==> src/rtl/mem_port_arbiter_pkg.sv <==
// Shared types and defaults for the fetch/data memory port arbiter.
package mem_port_arbiter_pkg;

    typedef enum logic [1:0] {
        ST_IDLE  = 2'd0,
        ST_ISSUE = 2'd1,
        ST_WAIT  = 2'd2
    } state_t;

    typedef enum logic {
        OWN_IF = 1'b0,
        OWN_D  = 1'b1
    } owner_t;

    localparam int          DEF_MAX_STREAK     = 4;
    localparam int          DEF_TIMEOUT_CYCLES = 64;
    localparam logic [31:0] DEF_ERR_DATA       = 32'h0000_0000;

endpackage

==> src/rtl/mem_port_arbiter_pick.sv <==
// Two-way fetch/data picker: data wins unless fetch has waited through
// MAX_STREAK back-to-back data grants.
module mem_arb_pick
    import mem_port_arbiter_pkg::*;
#(
    parameter int MAX_STREAK = DEF_MAX_STREAK
) (
    input  logic   clk,
    input  logic   rst,
    input  logic   take,
    input  logic   if_req,
    input  logic   d_req,
    output logic   gnt_en,
    output owner_t winner
);

    localparam int SW = $clog2(MAX_STREAK + 1);

    logic [SW-1:0] streak;
    logic          starved;

    always_comb begin
        starved = if_req && d_req && (streak == SW'(MAX_STREAK));
        gnt_en  = take && (if_req || d_req);
        winner  = (d_req && !starved) ? OWN_D : OWN_IF;
    end

    // NOTE: state registers use non-blocking assignments so every flop samples pre-edge values.
    always_ff @(posedge clk) begin
        if (rst) begin
            streak <= '0;
        end else if (gnt_en) begin
            if (winner == OWN_D && if_req) begin
                if (streak != SW'(MAX_STREAK))
                    streak <= streak + 1'b1;
            end else begin
                streak <= '0;
            end
        end
    end

endmodule

==> src/rtl/mem_port_arbiter.sv <==
// Shares one memory port between fetch and load/store; one access in flight,
// sequenced IDLE -> ISSUE -> (WAIT) -> IDLE with a per-access timeout.
module mem_port_arbiter
    import mem_port_arbiter_pkg::*;
#(
    parameter int          MAX_STREAK     = DEF_MAX_STREAK,
    parameter int          TIMEOUT_CYCLES = DEF_TIMEOUT_CYCLES,
    parameter logic [31:0] ERR_DATA       = DEF_ERR_DATA
) (
    input  logic        clk,
    input  logic        rst,
    input  logic        if_req,
    input  logic [31:0] if_addr,
    output logic        if_gnt,
    output logic        if_rvalid,
    output logic [31:0] if_rdata,
    input  logic        d_req,
    input  logic        d_we,
    input  logic [31:0] d_addr,
    input  logic [31:0] d_wdata,
    input  logic [3:0]  d_wmask,
    input  logic [3:0]  d_rmask,
    output logic        d_gnt,
    output logic        d_rvalid,
    output logic [31:0] d_rdata,
    output logic        mem_req,
    output logic        mem_we,
    output logic [31:0] mem_addr,
    output logic [31:0] mem_wdata,
    output logic [3:0]  mem_mask,
    input  logic        mem_ready,
    input  logic        mem_rvalid,
    input  logic [31:0] mem_rdata,
    output logic        busy,
    output logic        timeout_err
);

    localparam int TW = $clog2(TIMEOUT_CYCLES) + 1;

    state_t        state, state_next;
    owner_t        owner, winner;
    logic          gnt_en;
    logic          lat_we;
    logic [31:0]   lat_addr, lat_wdata;
    logic [3:0]    lat_mask;
    logic [TW-1:0] tmo_cnt;
    logic          tmo_last, resp_fire, tmo_fire;
    logic [31:0]   resp_data;

    mem_arb_pick #(.MAX_STREAK(MAX_STREAK)) u_pick (
        .clk    (clk),
        .rst    (rst),
        .take   (state == ST_IDLE),
        .if_req (if_req),
        .d_req  (d_req),
        .gnt_en (gnt_en),
        .winner (winner)
    );

    assign tmo_last = (tmo_cnt == TW'(TIMEOUT_CYCLES - 1));

    always_ff @(posedge clk) begin
        if (rst) state <= ST_IDLE;
        else     state <= state_next;
    end

    // A completing write beats the timeout; a read accepted on the last cycle does not.
    always_comb begin
        state_next = state;
        resp_fire  = 1'b0;
        resp_data  = '0;
        tmo_fire   = 1'b0;
        case (state)
            ST_IDLE: begin
                if (gnt_en) state_next = ST_ISSUE;
            end
            ST_ISSUE: begin
                if (mem_ready && lat_we) begin
                    resp_fire  = 1'b1;
                    state_next = ST_IDLE;
                end else if (tmo_last) begin
                    tmo_fire   = 1'b1;
                    resp_fire  = 1'b1;
                    resp_data  = ERR_DATA;
                    state_next = ST_IDLE;
                end else if (mem_ready) begin
                    state_next = ST_WAIT;
                end
            end
            ST_WAIT: begin
                if (mem_rvalid) begin
                    resp_fire  = 1'b1;
                    resp_data  = mem_rdata;
                    state_next = ST_IDLE;
                end else if (tmo_last) begin
                    tmo_fire   = 1'b1;
                    resp_fire  = 1'b1;
                    resp_data  = ERR_DATA;
                    state_next = ST_IDLE;
                end
            end
            default: state_next = ST_IDLE;
        endcase
    end

    always_ff @(posedge clk) begin
        if (rst) begin
            owner       <= OWN_IF;
            lat_we      <= 1'b0;
            lat_addr    <= '0;
            lat_wdata   <= '0;
            lat_mask    <= '0;
            tmo_cnt     <= '0;
            if_gnt      <= 1'b0;
            d_gnt       <= 1'b0;
            if_rvalid   <= 1'b0;
            d_rvalid    <= 1'b0;
            if_rdata    <= '0;
            d_rdata     <= '0;
            timeout_err <= 1'b0;
        end else begin
            if_gnt    <= gnt_en && (winner == OWN_IF);
            d_gnt     <= gnt_en && (winner == OWN_D);
            if_rvalid <= resp_fire && (owner == OWN_IF);
            d_rvalid  <= resp_fire && (owner == OWN_D);
            tmo_cnt   <= (state == ST_IDLE) ? '0 : tmo_cnt + 1'b1;

            if (gnt_en) begin
                owner <= winner;
                if (winner == OWN_D) begin
                    lat_we    <= d_we;
                    lat_addr  <= d_addr;
                    lat_wdata <= d_wdata;
                    lat_mask  <= d_we ? d_wmask : d_rmask;
                end else begin
                    lat_we    <= 1'b0;
                    lat_addr  <= if_addr;
                    lat_wdata <= '0;
                    lat_mask  <= 4'hF;
                end
            end

            if (resp_fire) begin
                if (owner == OWN_IF) if_rdata <= resp_data;
                else                 d_rdata  <= resp_data;
            end

            if (tmo_fire) timeout_err <= 1'b1;
        end
    end

    assign busy      = (state != ST_IDLE);
    assign mem_req   = (state == ST_ISSUE);
    assign mem_we    = mem_req && lat_we;
    assign mem_addr  = lat_addr;
    assign mem_wdata = lat_wdata;
    assign mem_mask  = lat_mask;

endmodule

==> config.mk <==
export PLATFORM = asap7
export DESIGN_NAME = mem_port_arbiter
export DESIGN_NICKNAME = d
export VERILOG_FILES = /design/src/rtl/mem_port_arbiter_pkg.sv /design/src/rtl/mem_port_arbiter_pick.sv /design/src/rtl/mem_port_arbiter.sv
export SDC_FILE = /design/constraint.sdc
export NUM_CORES = 1
export LEC_CHECK = 0
export BUFFER_PORTS_ARGS = -buffer_cell BUFx3_ASAP7_75t_R
export CORE_UTILIZATION = 25
export CORNER = BC
export CTS_CLUSTER_DIAMETER = 8
export DETAILED_ROUTE_END_ITERATION = 7
export MAX_ROUTING_LAYER = M5
export SLEW_MARGIN = 20
export SYNTH_ARGS = -nofsm -noshare
export SYNTH_HDL_FRONTEND = slang
export SYNTH_SLANG_ARGS = --single-unit
==> constraint.sdc <==
# times in ps, capacitances in fF
create_clock -name clk -period 360 [get_ports clk]
set_input_delay 36 -clock clk [delete_from_list [all_inputs] [get_ports clk]]
set_output_delay 36 -clock clk [all_outputs]
set_load 5 [all_outputs]
==> asap7_excerpts/config.mk <==
# From asap7/config.mk (excerpt)
# A value set with ?= is a default, which the design's own settings replace.
export DONT_USE_CELLS          = *x1p*_ASAP7* *xp*_ASAP7*
export DONT_USE_CELLS          += SDF* ICG*
export PLACE_DENSITY ?= 0.60
export MIN_ROUTING_LAYER       ?= M2
export MIN_CLK_ROUTING_LAYER   ?= M4
export MAX_ROUTING_LAYER       ?= M7
==> asap7_excerpts/tech.lef <==
# From asap7/lef/asap7_tech_1x_201209.lef (excerpt)
LAYER M1
  TYPE ROUTING ;
  DIRECTION VERTICAL ;
  PITCH 0.036 ;
  WIDTH 0.018 ;
END M1
LAYER M2
  TYPE ROUTING ;
  DIRECTION HORIZONTAL ;
  WIDTH 0.018 ;
  PITCH 0.045 0.036 ;
END M2
LAYER M3
  TYPE ROUTING ;
  DIRECTION VERTICAL ;
  PITCH 0.036 ;
  WIDTH 0.018 ;
END M3
LAYER M4
  TYPE ROUTING ;
  DIRECTION HORIZONTAL ;
  PITCH 0.048 ;
  WIDTH 0.024 ;
END M4
LAYER M5
  TYPE ROUTING ;
  DIRECTION VERTICAL ;
  PITCH 0.048 ;
  WIDTH 0.024 ;
END M5
LAYER M6
  TYPE ROUTING ;
  DIRECTION HORIZONTAL ;
  PITCH 0.064 ;
  WIDTH 0.032 ;
END M6
LAYER M7
  TYPE ROUTING ;
  DIRECTION VERTICAL ;
  PITCH 0.064 ;
  WIDTH 0.032 ;
  TYPE ROUTING ;
  DIRECTION VERTICAL ;
END M7
# From asap7/lef/asap7sc7p5t_28_R_1x_220121a.lef (excerpt)
SITE asap7sc7p5t
  CLASS CORE ;
  SIZE 0.054 BY 0.270 ;
END asap7sc7p5t
==> asap7_excerpts/setRC.tcl <==
# From asap7/setRC.tcl (excerpt)
# Resistance in kohm and capacitance in fF, per um of wire. Final timing uses extracted values instead.
set_layer_rc -layer M2 -resistance 4.62311E-02 -capacitance 1.84542E-01
set_layer_rc -layer M3 -resistance 3.63251E-02 -capacitance 1.53955E-01
set_layer_rc -layer M4 -resistance 2.03083E-02 -capacitance 1.89434E-01
set_layer_rc -layer M5 -resistance 1.93005E-02 -capacitance 1.71593E-01
set_layer_rc -layer M6 -resistance 1.18619E-02 -capacitance 1.76146E-01
set_layer_rc -layer M7 -resistance 1.25311E-02 -capacitance 1.47030E-01
set_wire_rc -signal -resistance 3.23151E-02 -capacitance 1.73323E-01
set_wire_rc -clock -resistance 5.13971E-02 -capacitance 1.44549E-01
==> asap7_excerpts/cells.lib <==
/* Excerpt of the cell library that the flow read, with its values unchanged. Cells: for some kinds
   of gate, the type with the most total area after synthesis of the first run. It also covers part
   of the worst setup path after synthesis of the first run. Some of that path's arcs have their
   delay table, with only the index points near the path's slews and loads. Further tables are
   examples, with their first few index points only. All files have the units and conditions of the
   first. Everything else is left out. */
/* asap7/lib/NLDM/asap7sc7p5t_AO_RVT_FF_nldm_211120.lib.gz */
library (asap7sc7p5t_AO_RVT_FF_nldm_211120) {
  delay_model : table_lookup;
  capacitive_load_unit (1,ff);
  leakage_power_unit : "1pW";
  time_unit : "1ps";
  voltage_unit : "1V";
  nom_temperature : 0;
  nom_voltage : 0.77;
  operating_conditions (PVT_0P77V_0C) {
    process : 1;
    temperature : 0;
    voltage : 0.77;
  }
  lu_table_template (delay_template_7x7_x1) {
    variable_1 : input_net_transition;
    variable_2 : total_output_net_capacitance;
  }
  cell (AO21x2_ASAP7_75t_R) {
    area : 0.10206;
    pin (Y) {
      direction : output;
      function : "(A1 * A2) + (B)";
      timing () {
        related_pin : "A1";
        timing_sense : positive_unate;
        timing_type : combinational;
        cell_fall (delay_template_7x7_x1) {
          index_1 ("5, 10, 20");
          index_2 ("1.44, 2.88");
          values ( \
            "17.4642, 19.9547", \
            "18.8676, 21.3542", \
            "22.0523, 24.496" \
          );
        }
      }
    }
    pin (A1) {
      direction : input;
      capacitance : 0.619635;
      rise_capacitance : 0.619635;
      fall_capacitance : 0.612907;
    }
    pin (A2) {
      direction : input;
      capacitance : 0.635558;
      rise_capacitance : 0.635482;
      fall_capacitance : 0.635558;
    }
    pin (B) {
      direction : input;
      capacitance : 0.635811;
      rise_capacitance : 0.628616;
      fall_capacitance : 0.635811;
    }
  }
  cell (AO31x2_ASAP7_75t_R) {
    area : 0.23328;
    pin (Y) {
      direction : output;
      function : "(A1 * A2 * A3) + (B)";
      timing () {
        related_pin : "A1";
        timing_sense : positive_unate;
        timing_type : combinational;
        cell_fall (delay_template_7x7_x1) {
          index_1 ("5, 10, 20");
          index_2 ("2.88, 5.76, 11.52, 23.04");
          values ( \
            "15.3177, 19.0774, 25.9905, 39.4382", \
            "16.4174, 20.1762, 27.0879, 40.5299", \
            "18.3111, 22.131, 29.0511, 42.5077" \
          );
        }
      }
    }
    pin (A1) {
      direction : input;
      capacitance : 1.23661;
      rise_capacitance : 1.22024;
      fall_capacitance : 1.23661;
    }
    pin (A2) {
      direction : input;
      capacitance : 1.15767;
      rise_capacitance : 1.15767;
      fall_capacitance : 1.15603;
    }
    pin (A3) {
      direction : input;
      capacitance : 1.1476;
      rise_capacitance : 1.1476;
      fall_capacitance : 1.14603;
    }
    pin (B) {
      direction : input;
      capacitance : 0.995971;
      rise_capacitance : 0.995971;
      fall_capacitance : 0.99529;
    }
  }
}
/* asap7/lib/NLDM/asap7sc7p5t_INVBUF_RVT_FF_nldm_220122.lib.gz */
library (asap7sc7p5t_INVBUF_RVT_FF_nldm_211120) {
  lu_table_template (delay_template_7x7_x1) {
    variable_1 : input_net_transition;
    variable_2 : total_output_net_capacitance;
  }
  cell (BUFx6f_ASAP7_75t_R) {
    area : 0.1458;
    pin (Y) {
      direction : output;
      function : "A";
      timing () {
        related_pin : "A";
        timing_sense : positive_unate;
        timing_type : combinational;
        cell_fall (delay_template_7x7_x1) {
          index_1 ("10, 20");
          index_2 ("5.76, 11.52, 23.04");
          values ( \
            "14.9841, 17.745, 22.5971", \
            "18.0847, 20.795, 25.6444" \
          );
        }
      }
    }
    pin (A) {
      direction : input;
      capacitance : 1.33316;
      rise_capacitance : 1.33316;
      fall_capacitance : 1.32962;
    }
  }
  cell (INVx1_ASAP7_75t_R) {
    area : 0.04374;
    leakage_power () {
      value : 32.6162;
    }
    pin (Y) {
      direction : output;
      function : "!A";
    }
    pin (A) {
      direction : input;
      capacitance : 0.683716;
      rise_capacitance : 0.683678;
      fall_capacitance : 0.683716;
    }
  }
}
/* asap7/lib/NLDM/asap7sc7p5t_SIMPLE_RVT_FF_nldm_211120.lib.gz */
library (asap7sc7p5t_SIMPLE_RVT_FF_nldm_250407) {
  lu_table_template (delay_template_7x7) {
    variable_1 : input_net_transition;
    variable_2 : total_output_net_capacitance;
  }
  power_lut_template (power_template_7x7) {
    variable_1 : input_transition_time;
    variable_2 : total_output_net_capacitance;
  }
  cell (AND4x1_ASAP7_75t_R) {
    area : 0.10206;
    cell_leakage_power : 60.849;
    leakage_power () {
      value : 60.849;
    }
    pin (Y) {
      direction : output;
      function : "(A * B * C * D)";
      internal_power () {
        related_pin : "D";
        rise_power (power_template_7x7) {
          index_1 ("5, 10, 20");
          index_2 ("0.72, 1.44");
          values ( \
            "0.358386, 0.365175", \
            "0.349175, 0.355834", \
            "0.339403, 0.345154" \
          );
        }
      }
    }
    pin (A) {
      direction : input;
      capacitance : 0.65759;
      rise_capacitance : 0.656388;
      fall_capacitance : 0.65759;
    }
    pin (B) {
      direction : input;
      capacitance : 0.613859;
      rise_capacitance : 0.613859;
      fall_capacitance : 0.603316;
    }
    pin (C) {
      direction : input;
      capacitance : 0.612111;
      rise_capacitance : 0.612111;
      fall_capacitance : 0.600632;
    }
    pin (D) {
      direction : input;
      capacitance : 0.630056;
      rise_capacitance : 0.630056;
      fall_capacitance : 0.617848;
    }
  }
  cell (OR3x2_ASAP7_75t_R) {
    area : 0.10206;
    pin (Y) {
      direction : output;
      function : "(A) + (B) + (C)";
      timing () {
        related_pin : "C";
        timing_sense : positive_unate;
        timing_type : combinational;
        cell_fall (delay_template_7x7) {
          index_1 ("10, 20, 40");
          index_2 ("2.88, 5.76, 11.52");
          values ( \
            "28.2422, 32.9567, 40.8896", \
            "29.9376, 34.6591, 42.5824", \
            "32.9546, 37.7433, 45.7129" \
          );
        }
      }
    }
    pin (A) {
      direction : input;
      capacitance : 0.654571;
      rise_capacitance : 0.654571;
      fall_capacitance : 0.653536;
    }
    pin (B) {
      direction : input;
      capacitance : 0.613134;
      rise_capacitance : 0.601292;
      fall_capacitance : 0.613134;
    }
    pin (C) {
      direction : input;
      capacitance : 0.643408;
      rise_capacitance : 0.630368;
      fall_capacitance : 0.643408;
    }
  }
  cell (OR5x1_ASAP7_75t_R) {
    area : 0.11664;
    pin (Y) {
      direction : output;
      function : "(A) + (B) + (C) + (D) + (E)";
      timing () {
        related_pin : "A";
        timing_sense : positive_unate;
        timing_type : combinational;
        cell_fall (delay_template_7x7) {
          index_1 ("10, 20, 40, 80");
          index_2 ("2.88, 5.76, 11.52");
          values ( \
            "34.1527, 42.6577, 57.3906", \
            "36.6507, 45.1517, 59.8698", \
            "41.723, 50.2192, 64.9971", \
            "49.1674, 57.8134, 72.8704" \
          );
        }
      }
    }
    pin (A) {
      direction : input;
      capacitance : 0.56734;
      rise_capacitance : 0.56734;
      fall_capacitance : 0.565436;
    }
    pin (B) {
      direction : input;
      capacitance : 0.522478;
      rise_capacitance : 0.511084;
      fall_capacitance : 0.522478;
    }
    pin (C) {
      direction : input;
      capacitance : 0.520474;
      rise_capacitance : 0.508527;
      fall_capacitance : 0.520474;
    }
    pin (D) {
      direction : input;
      capacitance : 0.52088;
      rise_capacitance : 0.508005;
      fall_capacitance : 0.52088;
    }
    pin (E) {
      direction : input;
      capacitance : 0.561649;
      rise_capacitance : 0.547954;
      fall_capacitance : 0.561649;
    }
  }
}
/* asap7/lib/NLDM/asap7sc7p5t_SEQ_RVT_FF_nldm_220123.lib */
library (asap7sc7p5t_SEQ_RVT_FF_nldm_220123) {
  lu_table_template (delay_template_7x7) {
    variable_1 : input_net_transition;
    variable_2 : total_output_net_capacitance;
  }
  power_lut_template (passive_power_template_7x1) {
    variable_1 : input_transition_time;
  }
  cell (DFFHQNx1_ASAP7_75t_R) {
    area : 0.2916;
    leakage_power () {
      value : 150.698;
    }
    pin (QN) {
      direction : output;
      function : "IQN";
      timing () {
        related_pin : "CLK";
        timing_sense : non_unate;
        timing_type : rising_edge;
        cell_fall (delay_template_7x7) {
          index_1 ("5, 10");
          index_2 ("1.44, 2.88, 5.76, 11.52");
          values ( \
            "35.789, 41.5655, 50.4255, 65.2031", \
            "37.3171, 43.095, 51.954, 66.7169" \
          );
        }
      }
    }
    pin (CLK) {
      direction : input;
      capacitance : 0.52201;
      rise_capacitance : 0.517449;
      fall_capacitance : 0.52201;
      internal_power () {
        when : "(!D * !QN)";
        fall_power (passive_power_template_7x1) {
          index_1 ("5, 10, 20");
          values ( \
            "0.729938, 0.724046, 0.718802" \
          );
        }
      }
    }
    pin (D) {
      direction : input;
      capacitance : 0.62135;
      rise_capacitance : 0.62135;
      fall_capacitance : 0.619256;
    }
    ff (IQN,IQNN) {
      clocked_on : "CLK";
      next_state : "!D";
    }
  }
}
======== Cells and area after synthesis of the first run, for the excerpt's cell types ========
cells by type
  library cell      count  total area (um2)
  DFFHQNx1          151    44.032
  AND4x1            65     6.634
  INVx1             151    6.605
  AO21x2            58     5.919
  BUFx6f            6      0.875
  AO31x2            3      0.700
  OR5x1             1      0.117
  OR3x2             1      0.102
  other types (22)  314    31.143
  all cells         750    96.126

======== Worst setup path after synthesis of the first run, arc by arc ========
Ideal clock, no wire load.
start of the path
  path type ............................... reg2reg
  launch clock arrival .................... 0.0 ps
arcs
  library cell  arc        edges         slew at the input (ps)  output load (fF)  cell delay (ps)
  DFFHQNx1      CLK to QN  rise to fall  0.0                     4.09              43.8
  OR5x1         A to Y     fall to fall  30.4                    3.42              40.9
  OR3x2         C to Y     fall to fall  25.3                    4.49              33.4
  AO31x2        A1 to Y    fall to fall  18.0                    5.82              21.8
  BUFx6f        A to Y     fall to fall  17.3                    6.62              17.6
  AO21x2        A1 to Y    fall to fall  9.3                     0.62              17.2
end of the path
  arrival ................................. 174.7 ps
  required time ........................... 353.0 ps
  path slack .............................. 178.2 ps

==> key figures, run 1 <==
STA
  – Unrepaired setup endpoints after global routing: no
  – Final WS setup: 102 ps
  – Sum Neg Setup Slack: 0 ps
  – Final setup skew: 4.11 ps
  – Worst Tran Pin Value: 218 ps
  – Final setup violating endpoints: 0
  – Tmin final: 258 ps
  – Max_slew headroom: 32.0%
  – Part of the cycle the worst path needs: 71.6%
  – Slew Viols, Final: 0
  – FMAX: 3880 MHz
  – Hold Vio Cnt, Final: 0

Power and ir drop
  – Sequential fraction of design power: 37.7%
  – Cell Pwr Density: 12900 mW/mm²
  – Pleak: 93.9 nW
  – Clock power frac: 42.5%
  – Sw power: 0.473 mW
  – Internal power: 1.37 mW
  – Switch share: 25.7%
  – Logic pwr share: 19.9%
  – VDD IR max: 4690 µV

Global route
  – Vias in the first global route: 8352
  – Largest net degree at the start of global routing: 83
  – Global-route wire length before repair: 4390 µm
  – GRT Util Overall: 9.84%
  – Overflow after GRT: 0

Job
  – Max cap viols: 0

Placement
  – DP HPWL: 1930 µm
  – Placement Setup Slack: 113 ps
  – IO buf count: 282
  – Gp weighted congestion: 0.639

Setup path
  – CP max FO: 22
  – Worst Path Arrival: 313 ps
  – Setup crit end kind: flop
  – Crit path kind: flop to flop
  – Crit path cell chain: OA211x2, NOR2x1, AND2x2, AO221x1, BUFx2
  – Top Family by Delay on Critical Path: simple AND/OR/NAND/NOR gates
  – Critical-path top delay cell: OA211x2
  – WP buf/inv: 1
  – CP required: 415 ps
  – Startpoint Class: flop
  – Slowest stage delay, CP: 64 ps

Die
  – Initial cell density of the core: 25.3%
  – Core Area: 380 µm²
  – # rows: 72
  – Die X: 21.6 µm
  – Die Y: 21.6 µm
  – I/O pins: 283
  – Full die area: 467 µm²

Clocking
  – Deepest clock path buffer count: 2
  – TritonCTS clock tree: done
  – Clock transition at path regs: 16 ps
  – Sink Count: 151
  – Cts repair resizes: 0
  – Root buffer cell: BUFx4
  – Postcts setup bufs: 0
  – Total CTS buffers: 17
  – Clock Latency Late Sink: 64 ps
  – H-tree depth: 4

Synthesis
  – Sequential-to-total area share from yosys stat: 45.8%
  – Compound-Gate Fraction of Synth Area: 20.9%
  – Area of the mapped netlist: 96.1 µm²
  – Main combinational cell family by area after synthesis: compound AO/OA/AOI/OAI gates
  – Share of Yosys cell area claimed by the top area cell type: 45.8%
  – Register bit count reported by yosys: 151
  – Yosys cell types: 30
  – Syn_area_per_cell: 0.128 µm²
  – Xor and xnor fraction of the mapped netlist area: 0.834%
  – Post-Synthesis Cells: 750
  – Cell taking the most area after synthesis: DFFHQNx1
  – Syn nets: 893
  – Synth area leaders: DFFHQNx1, AND4x1, INVx1
  – Adder-cell share of the synthesized area: 0%
  – Synth Warn #: 1
  – Simple-gate portion of the synthesized area: 20.4%

Finish
  – Synthesis-to-finish area growth: 49.0%
  – Nets: 1355
  – Fill cells: 1789
  – # diodes: 0
  – Share of layout cells above drive strength 1: 54.9%

Detailed routing
  – DRT M2 WL: 1130 µm
  – WL M4: 398 µm
  – DR WL M3: 1270 µm
  – Max layer used: M5
  – Post-route DRC: 0
  – DR vias: 8563
  – WL final: 2900 µm
  – Avg WL per Cell: 2.12 µm
  – Pre-Repair DR Iteration Count: 4
  – Final ANT Viol Nets: 0
  – DRT iter0 DRCs: 169
  – Vias per cell: 6.26

Status
  – Status: complete, no violations

Worst hold path
  – Worst Hold Class: input port to flop
-- layer usage --
metal | GRT usage, % | vias up
M7 | - | -
M1 | - | 3442
M6 | - | 0
M3 | 14.0 | 606
M2 | 16.0 | 4393
M5 | 2.24 | 0
M4 | 5.02 | 122
-- Yosys cell counts, drive strengths merged --
library cell	number
AND2	38
AND3	24
AND4	65
AO21	68
AO211	1
AO221	20
AO31	3
AO32	40
AOI21	1
AOI211	1
AOI221	3
BUF	61
DFFHQN	151
INV	151
NAND2	5
NOR2	71
OA21	18
OA211	4
OA31	4
OAI21	6
OR2	4
OR3	5
OR5	1
XNOR2	2
XOR2	3
-- metrics by stage --
step	power (mW)	hold WS [ps]	utilization, %	std cells	area, µm²
global placement	1.02	42.9	31.8	1121	121
floorplan	0.911	38.6	-	750	96.1
CTS	1.86	0.00404	37.7	1367	143
detailed placement	1.02	42.3	31.8	1121	121
finish	1.84	4.14	37.7	1368	143
global route	1.89	1.20	37.7	1368	143
-- cells by family (layout without fill, tap and decap cells) --
group,after synthesis,in the layout
flip-flops,151,151
AO/OA/AOI/OAI,169,169
buffers and inverters,212,686
XOR/XNOR,5,5
AND/OR/NAND/NOR,213,213
-- placed cells by master (no fill, tap or decap), types with 2 or more instances in the layout --
cell and count:
BUFx2 217, AO31x2 3, XNOR2x2 2, OA21x2 18, OAI21x1 6, OR3x1 4
BUFx3 285, BUFx12 3, NAND2x1 5, AO21x2 58, BUFx6f 3, NOR2x1 71
AND2x2 38, AO32x1 40, AND3x1 24, OA211x2 4, OR2x2 3, DFFHQNx1 151
INVx1 150, AO21x1 10, OA31x2 4, AOI221x1 3, BUFx24 5, XOR2x2 3
AO221x1 20, INVx3 4, BUFx10 16, AND4x1 65
-- layout make-up --
cell class	instances	area, µm²	share of cell area, %
Inverter	151	6.62	4.62
Timing Repair Buffer	504	41.1	28.7
Tap cell	144	4.20	2.93
Clock inverter	5	0.394	0.275
Multi-Input combinational cell	387	40.5	28.3
Clock buffer	26	6.33	4.42
Sequential cell	151	44.0	30.7
-- worst paths after layout --
check / startpoint / endpoint / slack [ps] / cells after the start
min reg2reg: tmo_cnt[4] / tmo_cnt[4] / 47 / 2
min: d_wdata[15] / mem_wdata[15] / 4 / 4
max: state[0] / mem_addr[22] / 102 / 5
max reg2reg: state[0] / mem_addr[22] / 102 / 5
-- flip-flops by register name, summed over array words and instances, names as in the netlist, 2 cells and up --
register and count:
tmo_cnt 7, d_rdata 32, mem_addr 32, mem_mask 4, state 2, if_rdata 32
mem_wdata 32, u_pick.streak 3
-- what timing repair did --
item / CTS / global route
hold endpoints to repair: 135 / 1
endpoints found under the setup margin: 0 / 0
hold buffers: 215 / 1
-- power groups by stage --
stage	Combinational, mW	Clock (mW)	Sequential (mW)
final	0.366	0.783	0.695
after global routing	0.381	0.815	0.696
after CTS	0.366	0.795	0.695
after detailed placement	0.304	0	0.715
after global placement	0.303	0	0.715
after floorplan	0.199	0	0.712
-- worst min-delay path, stage by stage --
cell and delay [ps]:
BUFx2 11, BUFx3 11, BUFx2 12, AO32x1 13
(Power assumes the default switching activity.)
==> inputs of run 2 (changes only) <==
==> constraint.sdc (replaced) <==
# times in ps, capacitances in fF
create_clock -name clk -period 210 [get_ports clk]
set_input_delay 21 -clock clk [delete_from_list [all_inputs] [get_ports clk]]
set_output_delay 21 -clock clk [all_outputs]
set_load 5 [all_outputs]
==> run 2 against run 1 <==
The flow now finishes with violations (setup timing). Flip-flop and latch count is the same. Critical endpoint is now d_rdata[29]. Sequential power up 71%. Sequential share of layout area shrank 2.6 points. Combinational power grew 97%. Wire length is 9.3% higher.
==> key figures, run 2 (synthesis gave the netlist of run 1 again) <==
Setup path
  – WP buf/inv: 4
  – Crit path kind: flop to flop
  – Worst Path Arrival: 266 ps
  – R2R setup slack: -0.2 ps
  – Setup crit end kind: flop
  – Critical-path top delay cell: DFFHQNx2
  – Top Family by Delay on Critical Path: buffers and inverters
  – Startpoint Class: flop
  – CP max FO: 46
  – Crit path cell chain: BUFx3, INVx2, AND3x1, BUFx6f, AND4x1, BUFx2, AO21x2
  – CP required: 266 ps
  – Slowest stage delay, CP: 44 ps

Power and ir drop
  – Pleak: 104 nW
  – Cell Pwr Density: 19800 mW/mm²
  – VDD IR max: 6190 µV
  – Pwr Total: 3.10 mW

Global route
  – Largest net degree at the start of global routing: 71
  – Global-route wire length before repair: 4450 µm
  – Overflow after GRT: 0
  – GRT Util Overall: 9.94%
  – Vias in the first global route: 8515

Finish
  – Most common cell after layout, fill and taps aside: BUFx2
  – # diodes: 0
  – Fill cells: 1709
  – Most frequent cells in the layout: BUFx2, BUFx3, INVx1, DFFHQNx1, NOR2x1
  – Post-Layout Cell Count: 1547
  – Share of layout cells above drive strength 1: 60.9%
  – Fin area: 157 µm²
  – Final Util: 41.3%
  – Multi-input logic area: 40.5 µm²
  – Synthesis-to-finish area growth: 63.1%
  – Register area: 44.1 µm²
  – Nets: 1533

Detailed routing
  – DRT iter0 DRCs: 243
  – Pre-Repair DR Iteration Count: 5
  – DR vias: 9494
  – Vias per cell: 6.14
  – Post-route DRC: 0
  – WL final: 3170 µm
  – Final ANT Viol Nets: 0
  – Avg WL per Cell: 2.05 µm

Die
  – Die Y: 21.6 µm
  – Die X: 21.6 µm
  – Initial cell density of the core: 25.3%
  – Core Area: 380 µm²
  – Full die area: 467 µm²
  – I/O pins: 283
  – # rows: 72

Status
  – Violated checks: setup timing
  – Status: finished, violations left

Clocking
  – Clock transition at path regs: 14 ps
  – Deepest clock path buffer count: 2
  – H-tree depth: 4
  – Total CTS buffers: 17
  – TritonCTS clock tree: done
  – Root buffer cell: BUFx4
  – Clock Latency Late Sink: 64 ps
  – Sink Count: 151

Placement
  – DP HPWL: 2020 µm
  – Placed inst area: 123 µm²
  – Placed cell count: 1144
  – IO buf count: 282
  – Placement Setup Slack: 12.3 ps
  – Gp weighted congestion: 0.631

STA
  – Tmin final: 210 ps
  – Final setup skew: 3.74 ps
  – Final WS setup: -0.195 ps
  – Hold Vio Cnt, Final: 0
  – Slew Viols, Final: 0
  – Final setup violating endpoints: 1
  – Worst Tran Pin Value: 200 ps
  – FMAX: 4760 MHz
  – Part of the cycle the worst path needs: 100%
  – Max_slew headroom: 37.4%

Job
  – Max cap viols: 0

Worst hold path
  – Worst Hold Class: input port to flop
==> run 2: cell count changes in the layout (fill, tap and decap cells not counted), moves of 3 or more <==
cell    delta
INVx3      -3
BUFx2    +151
BUFx24     -3
INVx6      +4
BUFx3     +16
BUFx6f    +10
==> run 2: what timing repair did <==
action                                  4_1_cts  5_1_grt
cloned                                        0        0
setup buffers                                 3        0
hold buffers                                237      131
gates resized for setup                       2        1
hold endpoints to repair                    137       50
endpoints found under the setup margin        1        6
==> run 2: routing by layer <==
layer	GRT usage (%)	vias to the layer above	wire length (µm)	share of wire, %
M6	-	0	0	0
M1	-	3799	-	-
M5	2.24	0	109	3.4
M4	4.68	131	398	13
M2	16.3	4867	1170	37
M7	-	-	0	0
M3	14.3	697	1490	47
==> run 2: stage by stage <==
stage          hold WS (ps)  TNS (ps)
2_1_floorplan          23.6         0
4_1_cts               -33.0         0
3_5_place_dp           34.7         0
6_report               2.25    -0.195
5_1_grt              0.0353   -0.0886
3_3_place_gp           34.5         0
==> run 2: path summary, 6_finish.rpt <==
path / startpoint / to / cells after the start
worst max-delay path: state[1] / d_rdata[29] / 7
worst min register to register: tmo_cnt[4] / tmo_cnt[4] / 2
worst min-delay path: rst / owner / 4
worst max register to register: state[1] / d_rdata[29] / 7
==> run 2: layout make-up <==
cell class / instances / share of cell area [%]
Timing Repair Buffer: 682 / 35.1
Sequential cell: 151 / 28.1
Multi-Input combinational cell: 387 / 25.9
Inverter: 151 / 4.23
Clock buffer: 22 / 3.00
Tap cell: 144 / 2.68
Clock inverter: 10 / 1.01
==> run 2: where the power goes <==
| group | switching, mW | internal (mW) | leakage (nW) | total [mW] |
|---|---|---|---|---|
| Combinational | 0.354 | 0.368 | 73.6 | 0.722 |
| Clock | 0.518 | 0.674 | 5.49 | 1.19 |
| Sequential | 0.0213 | 1.17 | 24.8 | 1.19 |
| Total | 0.893 | 2.21 | 104 | 3.10 |
==> run 2: worst min-delay path, stage by stage <==
cell    delay (ps)
BUFx2           11
BUFx3           14
NOR2x1          13
AO21x1          16
==> inputs of run 3 (changes only) <==
==> constraint.sdc (replaced) <==
# times in ps, capacitances in fF
create_clock -name clk -period 220 [get_ports clk]
set_input_delay 22 -clock clk [delete_from_list [all_inputs] [get_ports clk]]
set_output_delay 22 -clock clk [all_outputs]
set_load 5 [all_outputs]
==> run 3 against run 2 <==
The run now ends clean. Die area is the same. Combinational power is 6.6% lower. Via count decreased by 2.9%. Wire length decreased by 3.3%. Critical path type unchanged. Highest routed layer unchanged.
==> key figures, run 3 (synthesis gave the netlist of run 1 again) <==
Status
  – Status: complete, no violations

Placement
  – IO buf count: 282
  – Gp weighted congestion: 0.630
  – DP HPWL: 2020 µm
  – Placed inst area: 123 µm²

STA
  – Slew Viols, Final: 0
  – Part of the cycle the worst path needs: 94.8%
  – Max_slew headroom: 52.8%
  – Unrepaired setup endpoints after global routing: no
  – Final setup skew: 4.25 ps
  – Final setup violating endpoints: 0
  – Sum Neg Setup Slack: 0 ps
  – Hold Vio Cnt, Final: 0
  – Tmin final: 209 ps
  – Worst Tran Pin Value: 151 ps
  – FMAX: 4790 MHz

Detailed routing
  – Avg WL per Cell: 2.04 µm
  – DRT iter0 DRCs: 216
  – WL final: 3060 µm
  – Pre-Repair DR Iteration Count: 4
  – Post-route DRC: 0
  – Vias per cell: 6.14
  – DR vias: 9221
  – Final ANT Viol Nets: 0

Clocking
  – Clock transition at path regs: 14 ps
  – Deepest clock path buffer count: 2
  – Total CTS buffers: 17
  – Sink Count: 151
  – Root buffer cell: BUFx4
  – Clock Latency Late Sink: 64 ps
  – TritonCTS clock tree: done
  – H-tree depth: 4

Worst hold path
  – Worst Hold Class: input port to flop

Global route
  – M4 Resource Use GR: 4.63%
  – Vias in the first global route: 8592
  – Global-route wire length before repair: 4480 µm
  – M3 Usage GRT: 14.7%
  – Grt peak-use layer: M2
  – GRT M2 Usage: 16.1%
  – GRT Util Overall: 9.97%
  – Overflow after GRT: 0
  – Largest net degree at the start of global routing: 71

Die
  – Die X: 21.6 µm
  – # rows: 72
  – Full die area: 467 µm²
  – I/O pins: 283
  – Die Y: 21.6 µm
  – Initial cell density of the core: 25.3%
  – Core Area: 380 µm²

Setup path
  – Crit path kind: flop to flop
  – Setup crit end kind: flop
  – Critical-path top delay cell: DFFHQNx2
  – CP required: 274 ps
  – Worst Path Arrival: 263 ps
  – Slowest stage delay, CP: 43 ps
  – Crit path cell chain: BUFx3, INVx1, AND3x1, BUFx6f, AND4x1, AO21x2
  – Startpoint Class: flop
  – CP max FO: 50

Power and ir drop
  – Pleak: 101 nW
  – VDD IR max: 6970 µV
  – Cell Pwr Density: 18700 mW/mm²

Finish
  – # diodes: 0
  – Most common cell after layout, fill and taps aside: BUFx2
  – Fill cells: 1789
  – Fin area: 153 µm²
  – Most frequent cells in the layout: BUFx2, BUFx3, INVx1, DFFHQNx1, NOR2x1
  – Synthesis-to-finish area growth: 58.7%
  – Share of layout cells above drive strength 1: 59.6%
  – Nets: 1491

Job
  – Max cap viols: 0
==> run 3: cell types whose count changed in the layout (fill, tap and decap cells not counted) <==
cell / delta
BUFx12: +2
BUFx16f: +1
BUFx2: -38
BUFx24: -1
BUFx6f: -4
CKINVDCx6p67: -2
INVx3: +3
INVx5: -1
INVx6: -4
INVx8: -1
==> run 3: area by class of cell <==
cell class / count / area, µm² / share of cell area [%]
Inverter: 151 / 6.63 / 4.35
Clock inverter: 5 / 0.394 / 0.258
Multi-Input combinational cell: 387 / 40.5 / 26.6
Sequential cell: 151 / 44.1 / 28.9
Timing Repair Buffer: 640 / 51.9 / 34.0
Clock buffer: 24 / 4.81 / 3.15
Tap cell: 144 / 4.20 / 2.75
==> run 3: per-stage QoR <==
step           total power [mW]  hold slack (ps)  setup WS [ps]  utilization, %  std cells
3_3_place_gp               1.68             35.5           24.4            32.3       1141
3_5_place_dp               1.68             35.7           23.7            32.3       1141
6_report                   2.85             3.23           11.4            40.2       1502
4_1_cts                    2.82            -20.6           1.42            38.3       1409
5_1_grt                    2.92            0.656           4.36            40.2       1502
2_1_floorplan              1.49             24.6           38.2               -        750
==> run 3: worst paths after layout <==
kind | endpoint | start | slack (ps) | cells after the start
hold reg to reg | tmo_cnt[4] | tmo_cnt[4] | 46 | 2
hold / removal | if_rdata[2] | mem_rdata[2] | 3 | 5
setup / recovery | d_rdata[29] | state[1] | 11 | 6
setup reg to reg | d_rdata[29] | state[1] | 11 | 6
==> run 3: worst max-delay path, delay by kind of cell, from the launching register on <==
family | cells | cell delay, ps
AO/OA/AOI/OAI | 1 | 13
flip-flops | 1 | 43
buffers and inverters | 3 | 54
AND/OR/NAND/NOR | 2 | 57
==> run 3: where the power goes <==
part | internal, mW | switching (mW)
logic | 0.343 | 0.331
clock network | 0.621 | 0.422
registers | 1.12 | 0.0205
==> run 3: repair_timing <==
action	in CTS	in global routing
endpoints found under the setup margin	1	1
hold buffers	237	92
setup buffers	2	0
gates cloned	0	0
hold endpoints to repair	138	69
gates resized for setup	2	1
==> run 3: metal layers <==
metal	wire length [µm]	vias to the layer above
M2	1150	4716
M4	395	122
M5	99	0
M3	1420	671
M6	0	0
M7	0	-
M1	-	3712
